<file path="src/rtl/rob_pkg.sv">
// Shared ROB definitions used by dispatch, commit and the reservation stations.
// Latency: n/a (types and constants only).
// Backpressure: n/a.
package rob_pkg;
    localparam int ROB_DEPTH = 8;
    localparam int NREG      = 32;
    localparam int TW        = $clog2(ROB_DEPTH);
    localparam int RW        = $clog2(NREG);

    typedef struct packed {
        logic          valid;
        logic [TW-1:0] tag;
    } rename_t;
endpackage

</file>
<file path="src/rtl/rob_dispatch_rename_table.sv">
// Register rename table: maps each architectural register to its in-flight ROB tag.
// Latency: reads combinational, set/clear visible the edge after they are applied.
// Backpressure: none; always accepts set/clear/flush.
// Ports: 2 read ports (rd_idx*/rd_dat*), set port (set_*), conditional clear
// (clr_*, only when stored tag matches clr_tag), flush clears every valid bit.
module rename_table
    import rob_pkg::*;
(
    input  logic          clk,
    input  logic          rst_n,
    input  logic [RW-1:0] rd_idx1,
    input  logic [RW-1:0] rd_idx2,
    output rename_t       rd_dat1,
    output rename_t       rd_dat2,
    input  logic          set_en,
    input  logic [RW-1:0] set_idx,
    input  logic [TW-1:0] set_tag,
    input  logic          clr_en,
    input  logic [RW-1:0] clr_idx,
    input  logic [TW-1:0] clr_tag,
    input  logic          flush
);
    rename_t tbl [NREG];

    assign rd_dat1 = tbl[rd_idx1];
    assign rd_dat2 = tbl[rd_idx2];

    always_ff @(posedge clk or negedge rst_n) begin
        if (!rst_n) begin
            for (int i = 0; i < NREG; i++) tbl[i] <= '0;
        end else if (flush) begin
            for (int i = 0; i < NREG; i++) tbl[i] <= '0;
        end else begin
            // Only drop the mapping if no younger producer has replaced it.
            if (clr_en && tbl[clr_idx].tag == clr_tag) tbl[clr_idx].valid <= 1'b0;
            // Placed after the clear so a same-register dispatch overrides it.
            if (set_en) tbl[set_idx] <= '{valid: 1'b1, tag: set_tag};
        end
    end
endmodule

</file>
<file path="src/rtl/rob_dispatch.sv">
// ROB allocation/rename: assigns tail tags, renames dests, resolves source readiness.
// Latency: one cycle from dispatch handshake to registered rs_* packet.
// Backpressure: disp_ready low when ROB full or flushing; commit never bypasses a full ROB.
// Ports: disp_* in-order instruction input, cmt_valid head retire pulse, flush,
// rs_* registered packet to the reservation stations, rob_* status registers.
module rob_dispatch
    import rob_pkg::*;
#(
    parameter int ROB_DEPTH = rob_pkg::ROB_DEPTH,
    parameter int NREG      = rob_pkg::NREG,
    localparam int TW       = $clog2(ROB_DEPTH),
    localparam int RW       = $clog2(NREG)
) (
    input  logic          clk,
    input  logic          rst_n,
    input  logic          disp_valid,
    output logic          disp_ready,
    input  logic [31:0]   disp_instr,
    input  logic          disp_has_dest,
    input  logic [RW-1:0] disp_dest,
    input  logic [RW-1:0] disp_src1,
    input  logic [RW-1:0] disp_src2,
    input  logic          cmt_valid,
    input  logic          flush,
    output logic          rs_valid,
    output logic [TW-1:0] rs_tag,
    output logic [31:0]   rs_instr,
    output logic          rs_src1_busy,
    output logic          rs_src2_busy,
    output logic [TW-1:0] rs_src1_tag,
    output logic [TW-1:0] rs_src2_tag,
    output logic [TW-1:0] rob_head,
    output logic [TW-1:0] rob_tail,
    output logic [TW:0]   rob_count,
    output logic          rob_empty,
    output logic          rob_full
);
    localparam logic [TW:0] DEPTH_C = (TW+1)'(ROB_DEPTH);

    logic [TW-1:0]        head, tail;
    logic [TW:0]          count;
    logic [RW-1:0]        ent_dest [ROB_DEPTH];
    logic [ROB_DEPTH-1:0] ent_hd;

    logic    disp_fire, cmt_fire, clr_en;
    logic    busy1, busy2;
    rename_t map1, map2;

    assign disp_ready = (count < DEPTH_C) && !flush;
    assign disp_fire  = disp_valid && disp_ready;
    assign cmt_fire   = cmt_valid && (count != '0);
    assign clr_en     = cmt_fire && ent_hd[head];

    rename_table u_rename (
        .clk     (clk),
        .rst_n   (rst_n),
        .rd_idx1 (disp_src1),
        .rd_idx2 (disp_src2),
        .rd_dat1 (map1),
        .rd_dat2 (map2),
        .set_en  (disp_fire && disp_has_dest),
        .set_idx (disp_dest),
        .set_tag (tail),
        .clr_en  (clr_en),
        .clr_idx (ent_dest[head]),
        .clr_tag (head),
        .flush   (flush)
    );

    // The retiring producer writes the register file on this same edge, so a
    // consumer of that tag can read the value directly instead of waiting.
    assign busy1 = map1.valid && !(clr_en && map1.tag == head);
    assign busy2 = map2.valid && !(clr_en && map2.tag == head);

    always_ff @(posedge clk or negedge rst_n) begin
        if (!rst_n) begin
            head         <= '0;
            tail         <= '0;
            count        <= '0;
            ent_hd       <= '0;
            for (int i = 0; i < ROB_DEPTH; i++) ent_dest[i] <= '0;
            rs_valid     <= 1'b0;
            rs_tag       <= '0;
            rs_instr     <= '0;
            rs_src1_busy <= 1'b0;
            rs_src2_busy <= 1'b0;
            rs_src1_tag  <= '0;
            rs_src2_tag  <= '0;
        end else if (flush) begin
            tail     <= head;
            count    <= '0;
            rs_valid <= 1'b0;
        end else begin
            rs_valid <= disp_fire;
            if (disp_fire) begin
                tail         <= tail + TW'(1);
                ent_hd[tail] <= disp_has_dest;
                if (disp_has_dest) ent_dest[tail] <= disp_dest;
                rs_tag       <= tail;
                rs_instr     <= disp_instr;
                rs_src1_busy <= busy1;
                rs_src2_busy <= busy2;
                rs_src1_tag  <= map1.tag;
                rs_src2_tag  <= map2.tag;
            end
            if (cmt_fire) head <= head + TW'(1);
            case ({disp_fire, cmt_fire})
                2'b10:   count <= count + 1'b1;
                2'b01:   count <= count - 1'b1;
                default: count <= count;
            endcase
        end
    end

    assign rob_head  = head;
    assign rob_tail  = tail;
    assign rob_count = count;
    assign rob_empty = (count == '0);
    assign rob_full  = (count == DEPTH_C);
endmodule

</file>
<file path="config.mk">
export PLATFORM = asap7
export DESIGN_NAME = rob_dispatch
export DESIGN_NICKNAME = d
export VERILOG_FILES = /design/src/rtl/rob_pkg.sv /design/src/rtl/rob_dispatch_rename_table.sv /design/src/rtl/rob_dispatch.sv
export SDC_FILE = /design/constraint.sdc
export NUM_CORES = 1
export LEC_CHECK = 0
export ABC_CLOCK_PERIOD_IN_PS = 350
export BUFFER_PORTS_ARGS = -buffer_cell BUFx2_ASAP7_75t_R
export CAP_MARGIN = 0
export CELL_PAD_IN_SITES_DETAIL_PLACEMENT = 0
export CELL_PAD_IN_SITES_GLOBAL_PLACEMENT = 2
export CORE_MARGIN = 2
export CORE_UTILIZATION = 23
export CORNER = BC
export DETAILED_ROUTE_END_ITERATION = 8
export PLACE_DENSITY_LB_ADDON = 0.1
export REMOVE_ABC_BUFFERS = 1
export SKIP_CTS_REPAIR_TIMING = 1
export SYNTH_ARGS = -nofsm -noshare
export SYNTH_HDL_FRONTEND = slang
export SYNTH_SLANG_ARGS = --single-unit
export TNS_END_PERCENT = 5
</file>
<file path="constraint.sdc">
# times in ps, capacitances in fF
create_clock -name clk -period 350 [get_ports clk]
set_input_delay 35 -clock clk [delete_from_list [all_inputs] [get_ports clk]]
set_output_delay 35 -clock clk [all_outputs]
set_load 1 [all_outputs]
</file>
Yosys cells after proc, flatten, opt, wreduce, memory -nomap -nowiden. Index checks and enable logic that the tools add are counted.

Add/sub/neg operators: 4. $lt $le $gt $ge: 13. Equal/unequal tests: 6. Muxes and demuxes: 35. Bitwise logic cells: 7. Reduce and logical (&&, ||, !) cells: 24.

Operator list (number): $mux 128 (4); $bwmux 128 (2); $bmux 4 s5 (3); $bwmux 40 (1); $demux 4 s5 (2); $mux 4 (7); $ge 6x6->1 const B (4); $not 5->6 (4); $bmux 5 s3 (1); $demux 5 s3 (1); $mux 5 (3); $logic_and 1x1->1 (14); $lt 6x1->1 const B (2); $mux 3 (4); $eq 3x3->1 (3); $bwmux 8 (1); $ge 4x4->1 const B (2); $lt 3x4->1 const B (2); $not 3->4 (2); $pmux 4 s2 (1); $add 3x1->3 const B (2); $add 4x1->4 const B (1); $eq 4x4->1 const B (1); $logic_not 4->1 (1); 16 further kinds (21).

Register bits: 230. Input port bits: 53. Output and inout bits: 57. Word-level logic and storage cells: 172.

Depth between registers and ports, before layout. Gate-level depths: netlist of run 1.

Depth after elaboration: 15. Depth in mapped cells: 15. Mapped depth without buffers: 11.

Hierarchy. Synthesis of run 1 repeated with hierarchy kept, for this count alone.

Cell total of the unflattened synthesis: 1770. Area total of the unflattened synthesis: 229.504 sq um.

By module, submodules not included: rename_table (times used 1, cells each 1239, area each 153.586 sq um, seq. area each 48.522 sq um); rob_dispatch (times used 1, cells each 531, area each 75.918 sq um, seq. area each 38.666 sq um).

Worst setup path after synthesis of run 1. No wires, ideal clock.

Path kind: input port to flip-flop. Start point: input port flush. End point: register count[3] (netlist: rob_count[3]). Setup time: 14.7 ps. Arrival time: 335.4 ps. Data required time: 335.3 ps. Slack: 0.0 ps. Stages: 15. Path buffers: 4. Cell sequence: BUFx2 > INVx1 > AND2x2 > NAND2x1 > INVx1 > BUFx2 > BUFx2 > BUFx2 > OR3x1 > FAx1 > INVx1 > FAx1 > OR4x1 > NAND2x1 > OA21x2.

Cells in the longest elaborated chain, start to end: 6. Elaborated cells on any way between the ends: 8. Those cells by class: eq/ne (2); mux (2); reduce/logical (4).

Ends and longest elaborated chain: from (decl) (line rob_dispatch.sv:24) `input logic flush,`; $logic_not 1->1 (*) (line rob_dispatch.sv:49) `assign disp_ready = (count < DEPTH_C) && !flush;`; $logic_and 1x1->1 (*) (line rob_dispatch.sv:49); named net disp_ready (line rob_dispatch.sv:17) `output logic disp_ready,`; $logic_and 1x1->1 (*) (line rob_dispatch.sv:50) `assign disp_fire = disp_valid && disp_ready;`; $eq 2x1->1 or $eq 2x2->1 (tied branches) (line rob_dispatch.sv:107) `case ({disp_fire, cmt_fire})`; $pmux 4 s2 (line rob_dispatch.sv:107); $mux 4 (line rob_dispatch.sv:89) `end else if (flush) begin`; to (signal assigned) (line rob_dispatch.sv:108) `2'b10: count <= count + 1'b1;`; to (signal assigned) (line rob_dispatch.sv:109) `2'b01: count <= count - 1'b1;`; to (signal assigned) (line rob_dispatch.sv:110) `default: count <= count;`; to (decl) (line rob_dispatch.sv:41) `logic [TW:0] count;`.

Mark *: on every way through the listed nets, which the timed path passes. The rest lies on a longest branch. A chain may end at the register's enable or synchronous reset.

Worst setup path after layout of run 1.
Start point: register head[0] (netlist: rob_head[0]). End point: register u_rename.tbl[87] (netlist name).

Cells in the longest elaborated chain, start to end: 15. Elaborated cells on any way between the ends: 24. Those cells by class: order compare (2); eq/ne (1); mux (16); bitwise (2); reduce/logical (3).

Ends and longest elaborated chain: from (decl) (line rob_dispatch.sv:40) `logic [TW-1:0] head, tail;`; from (signal assigned) (line rob_dispatch.sv:106) `if (cmt_fire) head <= head + TW'(1);`; $not 3->4 (implied by the code) (line rob_dispatch.sv:65) `.clr_idx (ent_dest[head]),`; $bmux 5 s3 (line rob_dispatch.sv:65); $mux 5 (implied by the code) (2 in series) (line rob_dispatch.sv:65); $not 5->6 (implied by the code) (line rob_dispatch_rename_table.sv:35) `if (clr_en && tbl[clr_idx].tag == clr_tag) tbl[clr_idx].valid <= 1'b0;`; $ge 6x6->1 (implied by the code), or another cell as far along (line rob_dispatch_rename_table.sv:35); $logic_and 1x1->1 (implied by the code) or $mux 3 (tied branches) (line rob_dispatch_rename_table.sv:35); $mux 4 (implied by the code) or $mux 3 (tied branches) (line rob_dispatch_rename_table.sv:35); $demux 4 s5 or $eq 3x3->1 (tied branches) (line rob_dispatch_rename_table.sv:35); $bwmux 128 or $logic_and 1x1->1 (tied branches) (line rob_dispatch_rename_table.sv:35); $mux 128 (*) (line rob_dispatch_rename_table.sv:35); $mux 128 (*) (line rob_dispatch_rename_table.sv:31) `end else if (flush) begin`; $bwmux 128 (line rob_dispatch_rename_table.sv:37) `if (set_en) tbl[set_idx] <= '{valid: 1'b1, tag: set_tag};`; $mux 128 (*) (line rob_dispatch_rename_table.sv:37); $mux 128 (*) (line rob_dispatch_rename_table.sv:31); to (signal, indexed assignment) (line rob_dispatch_rename_table.sv:37); to (decl) (line rob_dispatch_rename_table.sv:23) `rename_t tbl [NREG];`.

Every way passes the cells marked *; elsewhere a longest branch is shown, timed or not. The select of a mux whose other input is x is not followed.

==> flow_metrics.env, run 1 <==
export IMPL_gp_congestion=0.565
export IMPL_violations="negative setup slack"
export IMPL_avgSynthCellArea_sq_um=0.131
export IMPL_cts_buffers=17
export IMPL_register_area_sq_um=87.2
export IMPL_syn_inst=1749
export IMPL_finish_utilization=0.271
export IMPL_max_freq_mhz=2800
export IMPL_n_antenna_cell=0
export IMPL_synth_top_area_cell="DFFASRHQNx1"
export IMPL_grt_setup_unrepaired="true"
export IMPL_status="finished, violations left"
export IMPL_maxCapViolations=0
export IMPL_syn_to_final_growth_pct=16.3
export IMPL_finalCritPeriodShare=1.02
export IMPL_multi_input_area_sq_um=123
export IMPL_drive_gt1_frac=0.346
export IMPL_cts_tree="built"
export IMPL_ys_seq_area_frac=0.379
export IMPL_fillers=4663
export IMPL_ioPinCount=110
export IMPL_slew_headroom=0.483
export IMPL_die_w_um=35.6
export IMPL_cts_path_max_buffers=3
export IMPL_cts_root_buffer="BUFx8"
export IMPL_core_sq_um=988
export IMPL_setup_violations_final=32
export IMPL_crit_type="flop to flop"
export IMPL_final_hold_violation_count=0
export IMPL_viasPerCell=7.84
export IMPL_drt_iter0_drc=404
export IMPL_grt_max_degree=101
export IMPL_synth_adder_area_share=0.00178
export IMPL_crit_arrival_ps=409
export IMPL_p_leak_uw=0.145
export IMPL_grt_pass1_wl_um=11900
export IMPL_period_minus_slack_ps=357
export IMPL_rows=116
export IMPL_cp_max_fo=19
export IMPL_final_max_slew_viol_count=0
export IMPL_dp_cells=2320
export IMPL_cp_required_ps=402
export IMPL_die_area_sq_um=1270
export IMPL_hp_class="primary input to flop"
export IMPL_portBuffers=109
export IMPL_layout_commonest_cell="NAND2x1"
export IMPL_clk_pin_slew_ps=13
export IMPL_synth_seq_cells=230
export IMPL_layoutNonFillerInstCount=2426
export IMPL_die_h_um=35.6
export IMPL_syn_area_sq_um=230
export IMPL_power_density_nw_per_um2=18200
export IMPL_skew_ps=6.59
export IMPL_routed_wl_um=8830
export IMPL_synth_comb_area_leader="compound AO/OA/AOI/OAI gates"
export IMPL_async_flop_share=1.00
export IMPL_grt_pass1_vias=15542
export IMPL_tightest_slew_ps=165
export IMPL_synth_distinct_cells=39
export IMPL_crit_path_start_kind="flop"
export IMPL_drc_errors=0
export IMPL_grt_overflow=0
export IMPL_end_kind="flop"
export IMPL_firstDrtPassIters=4
export IMPL_dominantRegCellSynth="DFFASRHQNx1"
export IMPL_dp_hpwl_um=6400
export IMPL_clkLatencyLatePin_ps=69
export IMPL_htree_levels=1
export IMPL_num_vias=19016
export IMPL_max_vdd_ir_drop_mv=6.73
export IMPL_synth_xor_area_frac=0.00698
export IMPL_antenna_left=0
export IMPL_yosys_area_share_simple=0.231
export IMPL_setup_ws_ps=-6.98
export IMPL_synthTopCellsByArea="DFFASRHQNx1, OA211x2, NAND2x1, AO21x1, OR3x1"
export IMPL_initial_core_util=0.233
export IMPL_mostFrequentLayoutCells="NAND2x1, OA211x2, DFFASRHQNx1, TIEHIx1, BUFx2"
export IMPL_clock_sinks=230
export IMPL_nets=2182
export IMPL_fin_hold_ws_ps=7.00
export IMPL_synth_top_area_frac=0.379
export IMPL_yosysWarnings=1
export IMPL_grt_usage=0.0792
export IMPL_wire_per_inst_um=3.64
export IMPL_synth_compound_area_share=0.296
final timing paths:
check	startpoint	end	slack [ps]	depth (start not counted)
hold reg to reg	ent_hd[2]$_DFFE_PN0P_	ent_hd[2]$_DFFE_PN0P_	38	1
setup reg to reg	rob_head[0]$_DFFE_PN0P_	u_rename.tbl[87]$_DFF_PN0_	-7	13
hold / removal	disp_dest[3]	ent_dest[3]$_DFFE_PN0P_	7	2
max in group asynchronous	rst_n	ent_dest[21]$_DFFE_PN0P_	252	5
min in group asynchronous	rst_n	u_rename.tbl[32]$_DFFE_PN0P_	11	4
setup / recovery	rob_head[0]$_DFFE_PN0P_	u_rename.tbl[87]$_DFF_PN0_	-7	13
registers in the layout (all words and copies together) (netlist names):
signal and cells:
rs_src1_busy 1, ent_dest 40, u_rename.tbl 128, rs_src1_tag 3
rs_src2_tag 3, rob_count 4, rs_tag 3, rs_valid 1
rob_tail 3, rob_head 3, ent_hd 8, rs_src2_busy 1
rs_instr 32
synth_stat cells (all sizes together), types with 2 or more instances:
master and count:
AND2 68, AND3 52, AND4 9, AND5 2, AO21 167, AO22 5
AO221 21, AO32 2, AOI21 27, BUF 155, DFFASRHQN 230, FA 2
INV 161, NAND2 265, NOR2 54, NOR3 2, OA21 47, OA211 242
OA31 33, OAI21 46, OAI22 2, OR2 10, OR3 116, OR4 13
OR5 4, XNOR2 10
area by class of cell:
type / instances / share of cell area
Tap cell: 291 / 0.0317
Tie cell: 230 / 0.0376
Sequential cell: 230 / 0.326
Multi-Input combinational cell: 1202 / 0.462
Inverter: 161 / 0.0267
Clock inverter: 4 / 0.00218
Clock buffer: 23 / 0.0227
Timing Repair Buffer: 285 / 0.0910
logic make-up (layout without fill, tap and decap cells):
kind of cell | after synthesis | in the layout
AOI/OAI and AO/OA | 594 | 594
xor gates and xnor gates | 10 | 10
and+or+nand+nor | 596 | 596
adders and majority gates | 2 | 2
DFF | 230 | 230
other | 1 | 230
buffers and inverters | 316 | 473
where the power goes:
part	switching (uW)	leakage, uW	internal, uW
clock	404	0.00626	491
combinational	1590	0.114	1250
sequential	155	0.0247	964
routing by layer:
layer | vias up | track usage | wire [um]
M4 | 118 | 0.0137 | 481
M3 | 879 | 0.161 | 4290
M2 | 11404 | 0.196 | 3870
M7 | - | 0 | 0
M5 | 0 | 0.0134 | 194
M1 | 6615 | - | -
M6 | 0 | 0 | 0
critical path, stage by stage, from the launching register on:
cell and delay, ps:
DFFASRHQNx1 45, BUFx5 29, NAND2x1 8, OA211x2 27
OR3x1 30, NAND2x2 23, BUFx6f 17, AND3x1 19
AO221x1 26, AO211x2 24, OA31x2 21, OR5x1 22
BUFx6f 19, OA31x2 21
stage by stage:
step / instance area (sq um) / TNS, ps / setup slack, ps / power, uW
2_1_floorplan: 227 / -47153 / -305 / 2860
3_3_place_gp: 254 / -100 / -4.69 / 3880
3_5_place_dp: 254 / -120 / -5.67 / 3870
4_1_cts: 261 / -191 / -8.24 / 4780
5_1_grt: 267 / -371 / -13.5 / 5050
6_report: 267 / -167 / -6.98 / 4860
Power figures use the tool's default switching activity.
==> inputs of run 2 (changes only) <==
--- a/config.mk
+++ b/config.mk
@@ -17,6 +17,7 @@
 export PLACE_DENSITY_LB_ADDON = 0.1
 export REMOVE_ABC_BUFFERS = 1
 export SKIP_CTS_REPAIR_TIMING = 1
+export SKIP_LAST_GASP = 1
 export SYNTH_ARGS = -nofsm -noshare
 export SYNTH_HDL_FRONTEND = slang
 export SYNTH_SLANG_ARGS = --single-unit
==> run 2 against run 1 <==
  * The flow still finishes with violations (negative setup slack)
  * Utilization about the same
  * Critical endpoint unchanged
  * Fmax down 1.0%
  * Global-route usage unchanged
  * Combinational power down 2%
  * Critical path type unchanged
  * Critical path depth up 1
  * Cell area down 0.13%
  * Setup slack worse by 3.6 ps
==> flow_metrics.env, run 2 (same netlist as run 1, synthesis figures left out) <==
export IMPL_status="finished, violations left"
export IMPL_violations="negative setup slack"
export IMPL_mostFrequentLayoutCells="NAND2x1, OA211x2, DFFASRHQNx1, TIEHIx1, BUFx2"
export IMPL_p_clk_frac=0.186
export IMPL_switchingPower_uw=2130
export IMPL_clkLatencyLatePin_ps=69
export IMPL_rows=116
export IMPL_hp_class="primary input to flop"
export IMPL_fillers=4660
export IMPL_maxCapViolations=0
export IMPL_die_area_sq_um=1270
export IMPL_post_dp_cell_area_sq_um=254
export IMPL_grt_setup_unrepaired="true"
export IMPL_p_comb_frac=0.581
export IMPL_grt_max_degree=101
export IMPL_largest_register="u_rename.tbl"
export IMPL_period_minus_slack_ps=361
export IMPL_grt_pass1_vias=15542
export IMPL_crit_path_start_kind="flop"
export IMPL_end_kind="flop"
export IMPL_max_freq_mhz=2770
export IMPL_cts_buffers=17
export IMPL_die_w_um=35.6
export IMPL_cts_path_max_buffers=3
export IMPL_grt_usage=0.0792
export IMPL_drive_gt1_frac=0.344
export IMPL_drt_iter0_drc=407
export IMPL_tightest_slew_ps=165
export IMPL_reg_largest_list="u_rename.tbl x128, ent_dest x40, rs_instr x32"
export IMPL_largest_register_ffs=128
export IMPL_register_area_sq_um=87.2
export IMPL_core_sq_um=988
export IMPL_power_density_nw_per_um2=18000
export IMPL_gp_congestion=0.565
export IMPL_ioPinCount=110
export IMPL_portBuffers=109
export IMPL_holdPathStages=2
export IMPL_crit_type="flop to flop"
export IMPL_dr_wl_m3_um=4270
export IMPL_firstDrtPassIters=4
export IMPL_grt_overflow=0
export IMPL_swShare=0.443
export IMPL_wire_per_inst_um=3.63
export IMPL_dr_wl_m4_um=489
export IMPL_cts_tree="built"
export IMPL_dp_hpwl_um=6400
export IMPL_final_hold_violation_count=0
export IMPL_nets=2182
export IMPL_final_max_slew_viol_count=0
export IMPL_setup_violations_final=32
export IMPL_setup_ws_ps=-10.6
export IMPL_antenna_left=0
export IMPL_syn_to_final_growth_pct=16.2
export IMPL_multi_input_area_sq_um=123
export IMPL_max_vdd_ir_drop_mv=8.01
export IMPL_stdcell_area_sq_um=267
export IMPL_initial_core_util=0.233
export IMPL_htree_levels=1
export IMPL_p_leak_uw=0.144
export IMPL_clock_sinks=230
export IMPL_n_antenna_cell=0
export IMPL_crit_arrival_ps=413
export IMPL_drc_errors=0
export IMPL_pre_cts_ws_ps=-5.67
export IMPL_cp_required_ps=402
export IMPL_cts_root_buffer="BUFx8"
export IMPL_wl_m2_um=3860
export IMPL_skew_ps=6.66
export IMPL_power_frac_seq=0.233
export IMPL_viasPerCell=7.84
export IMPL_r2r_cells=14
export IMPL_finalCritPeriodShare=1.03
export IMPL_grt_pass1_wl_um=11900
export IMPL_slew_headroom=0.486
export IMPL_cp_max_fo=10
export IMPL_p_int_uw=2680
export IMPL_layout_commonest_cell="NAND2x1"
export IMPL_num_vias=19027
export IMPL_setup_tns_ps=-261
export IMPL_clk_pin_slew_ps=13
export IMPL_die_h_um=35.6
export IMPL_routed_wl_um=8820
[run 2: worst max-delay path, stage by stage (launching register included)]
cell and delay (ps):
DFFASRHQNx1 47, BUFx6f 19, BUFx3 18, NAND2x1 6, OA211x2 27, OR3x1 30
NAND2x2 22, BUFx6f 17, AND3x1 19, AO221x1 26, AO211x2 24, OA31x2 21
OR5x1 21, BUFx6f 18, OA31x2 22
[run 2: routing by layer]
metal  up-vias  part of all wire  GRT usage
M1        6615                 -          -
M2       11423              0.44      0.196
M3         873              0.48      0.161
M4         116             0.055     0.0137
M5           0             0.022     0.0134
M6           0                 0          0
M7           -                 0          0
[run 2: final timing paths]
path                       slack [ps]                            to                     from
max                               -11    u_rename.tbl[87]$_DFF_PN0_  rob_head[0]$_DFFE_PN0P_
min                                 7       ent_dest[3]$_DFFE_PN0P_             disp_dest[3]
min in group asynchronous          11  u_rename.tbl[32]$_DFFE_PN0P_                    rst_n
max in group asynchronous         252      ent_dest[21]$_DFFE_PN0P_                    rst_n
min reg2reg                        38         ent_hd[2]$_DFFE_PN0P_    ent_hd[2]$_DFFE_PN0P_
max reg2reg                       -11    u_rename.tbl[87]$_DFF_PN0_  rob_head[0]$_DFFE_PN0P_
[run 2: final cells by class]
class                           count  share of cell area
Multi-Input combinational cell   1202               0.462
Sequential cell                   230               0.327
Inverter                          161              0.0267
Tie cell                          230              0.0377
Timing Repair Buffer              285              0.0905
Tap cell                          291              0.0318
Clock buffer                       23              0.0228
Clock inverter                      4             0.00218
[run 2: power by group through the flow]
stage          registers, uW  clock network [uW]  logic (uW)
2_1_floorplan           1150                   0        1710
3_3_place_gp            1140                   0        2740
3_5_place_dp            1140                   0        2730
4_1_cts                 1120                 920        2740
5_1_grt                 1130                 950        2920
6_report                1120                 896        2790
[run 2: per-stage QoR]
stage	std cells	hold WS [ps]	util	power, uW
2_1_floorplan	1823	18.1	-	2860
3_5_place_dp	2320	37.8	0.257	3870
6_report	2426	6.98	0.270	4810
3_3_place_gp	2320	37.5	0.257	3880
4_1_cts	2347	-29.7	0.264	4780
5_1_grt	2426	3.21	0.270	5000
==> inputs of run 3 (changes only) <==
--- a/config.mk
+++ b/config.mk
@@ -10,8 +10,8 @@
 export CAP_MARGIN = 0
 export CELL_PAD_IN_SITES_DETAIL_PLACEMENT = 0
 export CELL_PAD_IN_SITES_GLOBAL_PLACEMENT = 2
-export CORE_MARGIN = 2
-export CORE_UTILIZATION = 23
+export CORE_MARGIN = 1
+export CORE_UTILIZATION = 25
 export CORNER = BC
 export DETAILED_ROUTE_END_ITERATION = 8
 export PLACE_DENSITY_LB_ADDON = 0.1
==> constraint.sdc (replaced) <==
# times in ps, capacitances in fF
create_clock -name clk -period 350 [get_ports clk]
set_input_delay 35 -clock clk [delete_from_list [all_inputs] [get_ports clk]]
set_output_delay 35 -clock clk [all_outputs]
set_load 10 [all_outputs]
==> run 3 against run 2 <==
  * The run ends with negative hold slack, negative setup slack unresolved
  * Clock-buffer cell count increased by 1
  * Clock power about the same
  * Setup slack got worse by 8.4 ps
  * Die area decreased by 18%
  * Wire length decreased by 6.2%
  * First-iteration DRC count increased by 25%
  * Register-to-register slack got worse by 8 ps
  * Sequential power about the same
  * Combinational power increased by 7.2%
  * Flip-flop and latch count unchanged
  * Total power increased by 3.8%
  * Final cell count decreased by 1.6%
  * Highest routed layer unchanged
==> flow_metrics.env, run 3 (same netlist as run 1, synthesis figures left out) <==
export IMPL_dr_wl_m3_um=4030
export IMPL_wire_per_inst_um=3.47
export IMPL_tightest_slew_ps=172
export IMPL_cts_tree="built"
export IMPL_grt_overflow=0
export IMPL_setup_ws_ps=-18.9
export IMPL_reg_largest_list="u_rename.tbl x128, ent_dest x40, rs_instr x32"
export IMPL_drt_iter0_drc=508
export IMPL_layout_commonest_cell="NAND2x1"
export IMPL_rows=111
export IMPL_setup_violations_final=32
export IMPL_period_minus_slack_ps=369
export IMPL_power_density_nw_per_um2=18900
export IMPL_finalCritPeriodShare=1.05
export IMPL_dr_wl_m4_um=470
export IMPL_stdcell_area_sq_um=264
export IMPL_syn_to_final_growth_pct=15.0
export IMPL_antenna_left=0
export IMPL_hp_class="primary input to async pin"
export IMPL_grt_setup_unrepaired="true"
export IMPL_max_freq_mhz=2710
export IMPL_clkLatencyLatePin_ps=71
export IMPL_p_leak_uw=0.142
export IMPL_grt_pass1_vias=15326
export IMPL_drc_errors=0
export IMPL_initial_core_util=0.254
export IMPL_status="finished, violations left"
export IMPL_cp_required_ps=400
export IMPL_worst_path_buf_inv=4
export IMPL_skew_ps=8.75
export IMPL_layoutNonFillerInstCount=2387
export IMPL_violations="negative hold slack, negative setup slack"
export IMPL_dp_cells=2296
export IMPL_fillers=4383
export IMPL_clk_pin_slew_ps=13
export IMPL_viasPerCell=7.85
export IMPL_core_sq_um=906
export IMPL_num_vias=18732
export IMPL_nets=2154
export IMPL_drive_gt1_frac=0.336
export IMPL_htree_levels=1
export IMPL_end_kind="flop"
export IMPL_slowest_stage="DFFASRHQNx1"
export IMPL_final_hold_violation_count=1
export IMPL_die_h_um=32.3
export IMPL_cts_buffers=16
export IMPL_pre_cts_ws_ps=-7.60
export IMPL_n_antenna_cell=0
export IMPL_grt_pass1_wl_um=11300
export IMPL_max_vdd_ir_drop_mv=6.66
export IMPL_cts_path_max_buffers=3
export IMPL_crit_family="compound AO/OA/AOI/OAI gates"
export IMPL_wl_m2_um=3660
export IMPL_crit_path_start_kind="flop"
export IMPL_crit_path_cell_trace="BUFx6f, BUFx3, NAND2x1, OA211x2, OR3x1, NAND2x2, BUFx6f, AND3x1, AO221x1, AO22x1, OA21x2, OR4x2, BUFx6f, OA31x2"
export IMPL_firstDrtPassIters=4
export IMPL_mostFrequentLayoutCells="NAND2x1, OA211x2, DFFASRHQNx1, TIEHIx1"
export IMPL_slew_headroom=0.462
export IMPL_portBuffers=109
export IMPL_cp_max_fo=17
export IMPL_fin_hold_ws_ps=-0.966
export IMPL_largest_register="u_rename.tbl"
export IMPL_max_stage_delay_ps=45
export IMPL_crit_type="flop to flop"
export IMPL_clock_sinks=230
export IMPL_final_max_slew_viol_count=0
export IMPL_power_uw=4990
export IMPL_largest_register_ffs=128
export IMPL_gp_congestion=0.605
export IMPL_cts_root_buffer="BUFx8"
export IMPL_maxCapViolations=0
export IMPL_routed_wl_um=8270
export IMPL_post_dp_cell_area_sq_um=253
export IMPL_ioPinCount=110
export IMPL_cpMostUsedCell="BUFx6f"
export IMPL_die_w_um=32.3
export IMPL_die_area_sq_um=1040
export IMPL_crit_arrival_ps=419
export IMPL_grt_max_degree=104
export IMPL_grt_usage=0.0920
export IMPL_dp_hpwl_um=5880
## run 3: final timing paths
check                                        start                          end  slack (ps)  depth (start not counted)
min reg2reg                  ent_hd[3]$_DFFE_PN0P_        ent_hd[3]$_DFFE_PN0P_          38                          1
max                        rob_head[0]$_DFFE_PN0P_  u_rename.tbl[103]$_DFF_PN0_         -19                         14
min                                          rst_n     ent_dest[35]$_DFFE_PN0P_          -1                          3
min in group clk                     disp_instr[1]      rs_instr[1]$_DFFE_PN0P_           2                          4
max in group asynchronous                    rst_n     rs_instr[21]$_DFFE_PN0P_         284                          3
max reg2reg                rob_head[0]$_DFFE_PN0P_  u_rename.tbl[103]$_DFF_PN0_         -19                         14
## run 3: through the flow
step / util / setup TNS [ps] / hold slack, ps
finish: 0.292 / -467 / -0.966
global route: 0.292 / -700 / 0.331
CTS: 0.286 / -528 / -38.7
detailed placement: 0.279 / -190 / 37.9
global placement: 0.279 / -66.4 / 37.7
floorplan: - / -52070 / 18.1
## run 3: area by class of cell
type	instances	area (sq um)	share of cell area
clock buffer	24	6.25	0.0237
clock inverter	4	0.306	0.00116
inverter	161	7.12	0.0269
multi-input combinational	1202	123	0.467
sequential	230	87.2	0.330
tap	278	8.11	0.0307
tie	230	10.1	0.0381
timing repair buffer	258	21.9	0.0830
## run 3: power breakdown
part           internal [uW]  total [uW]  switching (uW)  leakage (uW)
clock                    502         898             396       0.00634
sequential               965        1100             134        0.0247
combinational           1170        2990            1830         0.111
total                   2630        4990            2360         0.142
## run 3: tightest hold or removal path, delay by kind of cell
kind                   cells  cell delay, ps
buffers and inverters      3              49
## run 3: routing by layer
layer / global-route usage / vias to the layer above / share of wire
M7: 0 / - / 0
M5: 0.0109 / 0 / 0.014
M3: 0.186 / 916 / 0.49
M2: 0.235 / 11155 / 0.44
M6: 0 / 0 / 0
M4: 0.0142 / 99 / 0.057
M1: - / 6562 / -
